===== config.mk =====
export PLATFORM = asap7
export DESIGN_NAME = snpu_entropy_pool
export DESIGN_NICKNAME = d
export VERILOG_FILES = /design/src/rtl/snpu_entropy_pool.sv
export SDC_FILE = /design/constraint.sdc
export NUM_CORES = 2
export LEC_CHECK = 0
export BUFFER_PORTS_ARGS = -buffer_cell BUFx2_ASAP7_75t_R
export CAP_MARGIN = 20
export CORE_ASPECT_RATIO = 0.5
export CORE_UTILIZATION = 60
export CORNER = WC
export DETAILED_ROUTE_END_ITERATION = 7
export PLACE_DENSITY = 0.81
export SLEW_MARGIN = 20
export SYNTH_ARGS = -nofsm -noshare
export SYNTH_HDL_FRONTEND = slang
export SYNTH_SLANG_ARGS = --single-unit

===== constraint.sdc =====
# times in ps, capacitances in fF
create_clock -name clk -period 1170 [get_ports clk]
set_clock_uncertainty 15 [all_clocks]
set_input_delay 175.5 -clock clk [delete_from_list [all_inputs] [get_ports clk]]
set_output_delay 175.5 -clock clk [all_outputs]
set_load 0.5 [all_outputs]

===== src/rtl/snpu_entropy_pool.sv =====
// snpu_entropy_pool: harvests words from a bank of free-running RNG sources.
// The raw bus is synchronised, sampled, condensed by one of four modes (raw
// select, XOR fold, von Neumann debias, LFSR-whitened fold) and queued in a
// first-word-fall-through FIFO behind a valid/ready port.
module snpu_entropy_pool #(
    parameter int               N_SRC      = 32,
    parameter int               W_SRC      = 16,
    parameter int               FIFO_DEPTH = 4,
    parameter logic [W_SRC-1:0] LFSR_TAPS  = 16'hB400,
    parameter logic [W_SRC-1:0] LFSR_SEED  = 16'hACE1
) (
    input  logic                             clk,
    input  logic                             rst,
    input  logic [N_SRC*W_SRC-1:0]           src_bus,
    input  logic                             freeze,
    input  logic [1:0]                       mode,
    input  logic [$clog2(N_SRC)-1:0]         addr,
    input  logic                             clr_ovf,
    output logic [W_SRC-1:0]                 out_data,
    output logic                             out_valid,
    input  logic                             out_ready,
    output logic [$clog2(FIFO_DEPTH):0]      fifo_level,
    output logic                             overflow
);

    localparam int AW = $clog2(N_SRC);
    localparam int PW = $clog2(FIFO_DEPTH);
    localparam int LW = PW + 1;
    localparam int CW = $clog2(W_SRC);
    localparam int BW = N_SRC * W_SRC;

    typedef enum logic [1:0] {
        MODE_RAW   = 2'd0,
        MODE_FOLD  = 2'd1,
        MODE_VN    = 2'd2,
        MODE_WHITE = 2'd3
    } mode_e;

    // Synchroniser and sample stage
    logic [BW-1:0]    sync1_q, sync1_d;
    logic [BW-1:0]    sync2_q, sync2_d;
    logic [BW-1:0]    s_q, s_d;

    // Conditioning state
    logic [W_SRC-1:0] lfsr_q, lfsr_d;
    logic [W_SRC-1:0] vn_acc_q, vn_acc_d;
    logic [CW-1:0]    vn_cnt_q, vn_cnt_d;
    logic [1:0]       mode_prev_q, mode_prev_d;

    // FIFO state
    logic [W_SRC-1:0] fifo_mem_q [FIFO_DEPTH];
    logic [PW-1:0]    wr_ptr_q, wr_ptr_d;
    logic [PW-1:0]    rd_ptr_q, rd_ptr_d;
    logic [LW-1:0]    level_q, level_d;
    logic             overflow_q, overflow_d;

    // Combinational word path
    mode_e            mode_w;
    logic [W_SRC-1:0] sel_w;
    logic [W_SRC-1:0] fold_w;
    logic [W_SRC-1:0] word_w;
    logic             push_w;
    logic             mode_chg_w;
    logic             full_w;
    logic             empty_w;
    logic             pop_w;
    logic             wr_en_w;
    logic             drop_w;

    assign mode_w     = mode_e'(mode);
    assign mode_chg_w = (mode != mode_prev_q);
    assign full_w     = (level_q == LW'(FIFO_DEPTH));
    assign empty_w    = (level_q == '0);

    // Select the addressed source word and XOR-fold all sources from the sample reg
    always_comb begin
        // NOTE: every variable gets a default before any branch so no latch is inferred.
        sel_w  = '0;
        fold_w = '0;
        for (int i = 0; i < N_SRC; i++) begin
            fold_w = fold_w ^ s_q[i*W_SRC +: W_SRC];
            if (addr == AW'(i)) begin
                sel_w = s_q[i*W_SRC +: W_SRC];
            end
        end
    end

    // Next-state for sampling, conditioning modes and the word candidate
    always_comb begin
        sync1_d     = src_bus;
        sync2_d     = sync1_q;
        s_d         = freeze ? s_q : sync2_q;
        lfsr_d      = lfsr_q;
        vn_acc_d    = vn_acc_q;
        vn_cnt_d    = vn_cnt_q;
        mode_prev_d = mode;
        push_w      = 1'b0;
        word_w      = '0;

        if (!freeze) begin
            if (mode_chg_w) begin
                // A mode switch discards any partial VN word and emits nothing.
                vn_cnt_d = '0;
            end else begin
                unique case (mode_w)
                    MODE_RAW: begin
                        push_w = 1'b1;
                        word_w = sel_w;
                    end
                    MODE_FOLD: begin
                        push_w = 1'b1;
                        word_w = fold_w;
                    end
                    MODE_VN: begin
                        // Unequal pair yields its low bit; equal pairs are biased and dropped.
                        if (sel_w[1] != sel_w[0]) begin
                            vn_acc_d = {vn_acc_q[W_SRC-2:0], sel_w[0]};
                            if (vn_cnt_q == CW'(W_SRC - 1)) begin
                                push_w   = 1'b1;
                                word_w   = vn_acc_d;
                                vn_cnt_d = '0;
                            end else begin
                                vn_cnt_d = vn_cnt_q + 1'b1;
                            end
                        end
                    end
                    MODE_WHITE: begin
                        push_w = 1'b1;
                        word_w = fold_w ^ lfsr_q;
                        lfsr_d = lfsr_q[0] ? ((lfsr_q >> 1) ^ LFSR_TAPS) : (lfsr_q >> 1);
                    end
                    default: begin
                        push_w = 1'b0;
                    end
                endcase
            end
        end
    end

    // FIFO control: pop, push-through at full, drop-and-flag at full without pop
    always_comb begin
        pop_w      = out_ready && !empty_w;
        wr_en_w    = push_w && (!full_w || pop_w) && !rst;
        drop_w     = push_w && full_w && !pop_w;
        wr_ptr_d   = wr_en_w ? wr_ptr_q + 1'b1 : wr_ptr_q;
        rd_ptr_d   = pop_w ? rd_ptr_q + 1'b1 : rd_ptr_q;
        level_d    = level_q + LW'(wr_en_w) - LW'(pop_w);
        overflow_d = drop_w ? 1'b1 : (clr_ovf ? 1'b0 : overflow_q);
    end

    // State registers with synchronous reset
    always_ff @(posedge clk) begin
        // NOTE: sequential state uses non-blocking assignment so all flops update together.
        if (rst) begin
            sync1_q     <= '0;
            sync2_q     <= '0;
            s_q         <= '0;
            lfsr_q      <= LFSR_SEED;
            vn_acc_q    <= '0;
            vn_cnt_q    <= '0;
            mode_prev_q <= '0;
            wr_ptr_q    <= '0;
            rd_ptr_q    <= '0;
            level_q     <= '0;
            overflow_q  <= 1'b0;
        end else begin
            sync1_q     <= sync1_d;
            sync2_q     <= sync2_d;
            s_q         <= s_d;
            lfsr_q      <= lfsr_d;
            vn_acc_q    <= vn_acc_d;
            vn_cnt_q    <= vn_cnt_d;
            mode_prev_q <= mode_prev_d;
            wr_ptr_q    <= wr_ptr_d;
            rd_ptr_q    <= rd_ptr_d;
            level_q     <= level_d;
            overflow_q  <= overflow_d;
        end
    end

    // FIFO storage write
    always_ff @(posedge clk) begin
        // NOTE: the storage array is not reset; the empty flag masks stale entries.
        if (wr_en_w) begin
            fifo_mem_q[wr_ptr_q] <= word_w;
        end
    end

    assign out_valid  = !empty_w;
    assign out_data   = empty_w ? '0 : fifo_mem_q[rd_ptr_q];
    assign fifo_level = level_q;
    assign overflow   = overflow_q;

endmodule


==> results.yml <==
synth:
  syn_area_um2: 945.9
  yosysWarnings: 1
  synthArstFlopShare_pct: 0
  synth_area_leaders: "DFFHQNx1, XNOR2x2, OA211x2"
  synth.avg_cell_area_um2: 0.1437
  ys_types: 42
  netlist_instances: 6583
  syn_nets: 7108
  seq_area_frac_synth_pct: 50.77
  synthFlopType: "DFFHQNx1"
  synth_top_area_share_pct: 50.77
  synth_top_area_cell: "DFFHQNx1"
  ys_ff_latch: 1647
clocking:
  clkSlewWorstSetupHoldPaths_ps: 27
  cts_resized: 0
  cts_setup_buffers: 0
  h-tree-depth: 3
  cts.sinks: 1647
  cts_buffers: 73
  clk_latency_ps: 144
  cts_buffer_depth: 3
  cts_hold_buf: 0
  cts_tree: "done"
  clockRootBuffer: "BUFx16f"
placement:
  dpl.hpwl_um: 18070
  dp_slack_ps: 128.5
  portBuffers: 544
  dp_cells: 6582
  gp_congestion: 0.7564
  dpl_cell_area_um2: 933.2
timing:
  setup_tns_ps: 0
  fmax_mhz: 1056
  setup_viol: 0
  whs_ps: 40.32
  fin_ws_ps: 223.3
  rsz0062_at_grt: "false"
  min_period_over_period_pct: 80.91
  max_slew_margin_pct: 17.74
  post-route-min-period_ps: 946.7
  hold_violations: 0
  slew_violations: 0
  worst_pin_slew_ps: 263.2
final_layout:
  finish.utilization_pct: 62.97
  regArea_um2: 480.3
  fillers: 6900
  nets: 6887
  area_growth_pct: 3.880
  finalNonFillerCells: 6728
  layout_common_cells: "DFFHQNx1, INVx1, OA211x2"
  final_cell_area_um2: 982.6
  multi_input_area_um2: 370.4
  layout-drive-gt1-share_pct: 42.85
  diodes: 0
  layout_commonest_cell: "DFFHQNx1"
setup_path:
  r2r_setup_slack_ps: 370
  r2r-end: "fifo_mem_q[2][0]"
  worst-path-buf-inv: 3
  worstRegToRegCells: 10
  crit_chain: "BUFx2 > INVx1 > OR5x1 > OA222x2 > OA21x2 > AND4x1 > XOR2x2 > AO21x2 > BUFx5 > NAND2x2 > AO22x1"
  critPathSlowestCell: "OR5x1"
  critPathLaunchType: "primary input"
  path_class: "primary input to flop"
  path_max_fanout: 72
  endpoint: "fifo_mem_q[2][0]"
  cp.required_ps: 1264
  cp_slowest_stage_delay_ps: 117
  crit_family: "simple AND/OR/NAND/NOR gates"
  worstSetupEndpointType: "flop"
  critical_path_arrival_ps: 1041
  startpoint: "addr[3]"
  reg2reg_from: "s_q[465]"
  worstSetupPathDepth: 11
global_route:
  grt_pass1_vias: 49600
  grt_pass1_wl_um: 31040
  grt_max_degree: 133
  grt-ovfl-total: 0
  grt_usage_pct: 14.95
pwr:
  leakagePower_nw: 11540
  total_power_mw: 3.061
  vdd.ir_drop.worst_mv: 2.003
  p_per_area_nw_per_um2: 3115
routing:
  route.detailed.drc: 0
  routed_wl_um: 22690
  wire_per_inst_um: 3.373
  routed_via_density: 8.118
  drtIter0Drc: 2068
  drt_first_pass_iters: 5
  wl_m4_um: 4175
  num_vias: 54620
  ant_nets: 0
  wl_m2_um: 7360
  wl_m3_um: 10010
flow_run:
  max-cap-violations: 0
die:
  initial_core_util_pct: 60.62
  core_area_um2: 1560
  die_w_um: 58.15
  top_level_ports: 545
  die_h_um: 30.08
  die_area_um2: 1749
  rows: 103
outcome:
  status: "finished clean"
min_path:
  hold_class: "flop to flop"
-- logic make-up after synthesis --
family | after synthesis | synth area share, %
xor gates and xnor gates | 521 | 8.834
buffers and inverters | 1544 | 10.07
DFF | 1647 | 50.77
AOI/OAI and AO/OA | 1045 | 13.17
and+or+nand+nor | 1825 | 17.13
adders and majority gates | 1 | 0.02158
-- layout make-up --
type,count,share of cell area [%]
Clock buffer,109,4.147
Clock inverter,21,0.3769
Inverter,622,2.775
Multi-Input combinational cell,3392,37.69
Sequential cell,1647,48.88
Tap cell,311,0.9229
Timing Repair Buffer,626,5.205
-- registers in the layout, summed over array words and instances (netlist names), named ones only --
name / count
fifo_level: 3
fifo_mem_q: 64
lfsr_q: 16
mode_prev_q: 2
overflow: 1
rd_ptr_q: 2
s_q: 512
sync1_q: 512
sync2_q: 512
vn_acc_q: 15
vn_cnt_q: 4
wr_ptr_q: 2
-- worst min path at each step --
stage	startpoint	endpoint	slack, ps	cells past startpoint
global placement	sync1_q[329]	sync2_q[329]	56	1
finish	sync1_q[274]	sync2_q[274]	40	1
detailed placement	sync1_q[329]	sync2_q[329]	55	1
global route	src_bus[119]	sync1_q[119]	38	2
CTS	src_bus[133]	sync1_q[133]	35	2
floorplan	sync1_q[329]	sync2_q[329]	52	1
-- power by group --
part / switching [mW] / internal [mW]
Combinational: 0.215 / 0.311
Clock: 0.433 / 0.629
Sequential: 0.0747 / 1.39
-- cell usage after synthesis, types with 3 or more instances --
cell      instances
OR2x2            23
NAND2x2           4
OA33x2            3
XOR2x2           67
OA222x2          14
OA22x2          188
BUFx3            17
XNOR2x2         454
OR3x1            18
AND4x1           54
AOI211x1          6
AND3x1           29
DFFHQNx1       1647
AND2x2          535
AOI21x1          10
BUFx2           897
OAI22x1          14
OA211x2         594
INVx1           621
AO32x1            3
AO21x1          109
AND5x1           11
OR4x2             3
AO22x1            3
BUFx6f            3
OR5x1            10
NAND2x1         585
NOR2x1          523
OA21x2           97
OR4x1            22
BUFx4f            4
OR3x2             5
-- worst register-to-register path, stage delays in order (launching register included) --
cell and delay [ps]:
DFFHQNx1 120, OR2x2 55, OA21x2 32, OR3x1 26, AND5x1 61, AND4x1 86, XOR2x2 61, AO21x2 44
BUFx5 78, NAND2x2 136, AO22x1 62
-- layer usage --
layer | vias to the layer above | part of all wire [%] | global-route usage [%]
M7 | - | 0 | 0
M6 | 0 | 0.63 | 0.3570
M5 | 146 | 4.4 | 3.624
M4 | 1052 | 18 | 10.42
M3 | 4852 | 44 | 28.15
M2 | 28560 | 32 | 31.42
M1 | 20000 | - | -
Note: power is estimated with default switching activity, not from simulation.
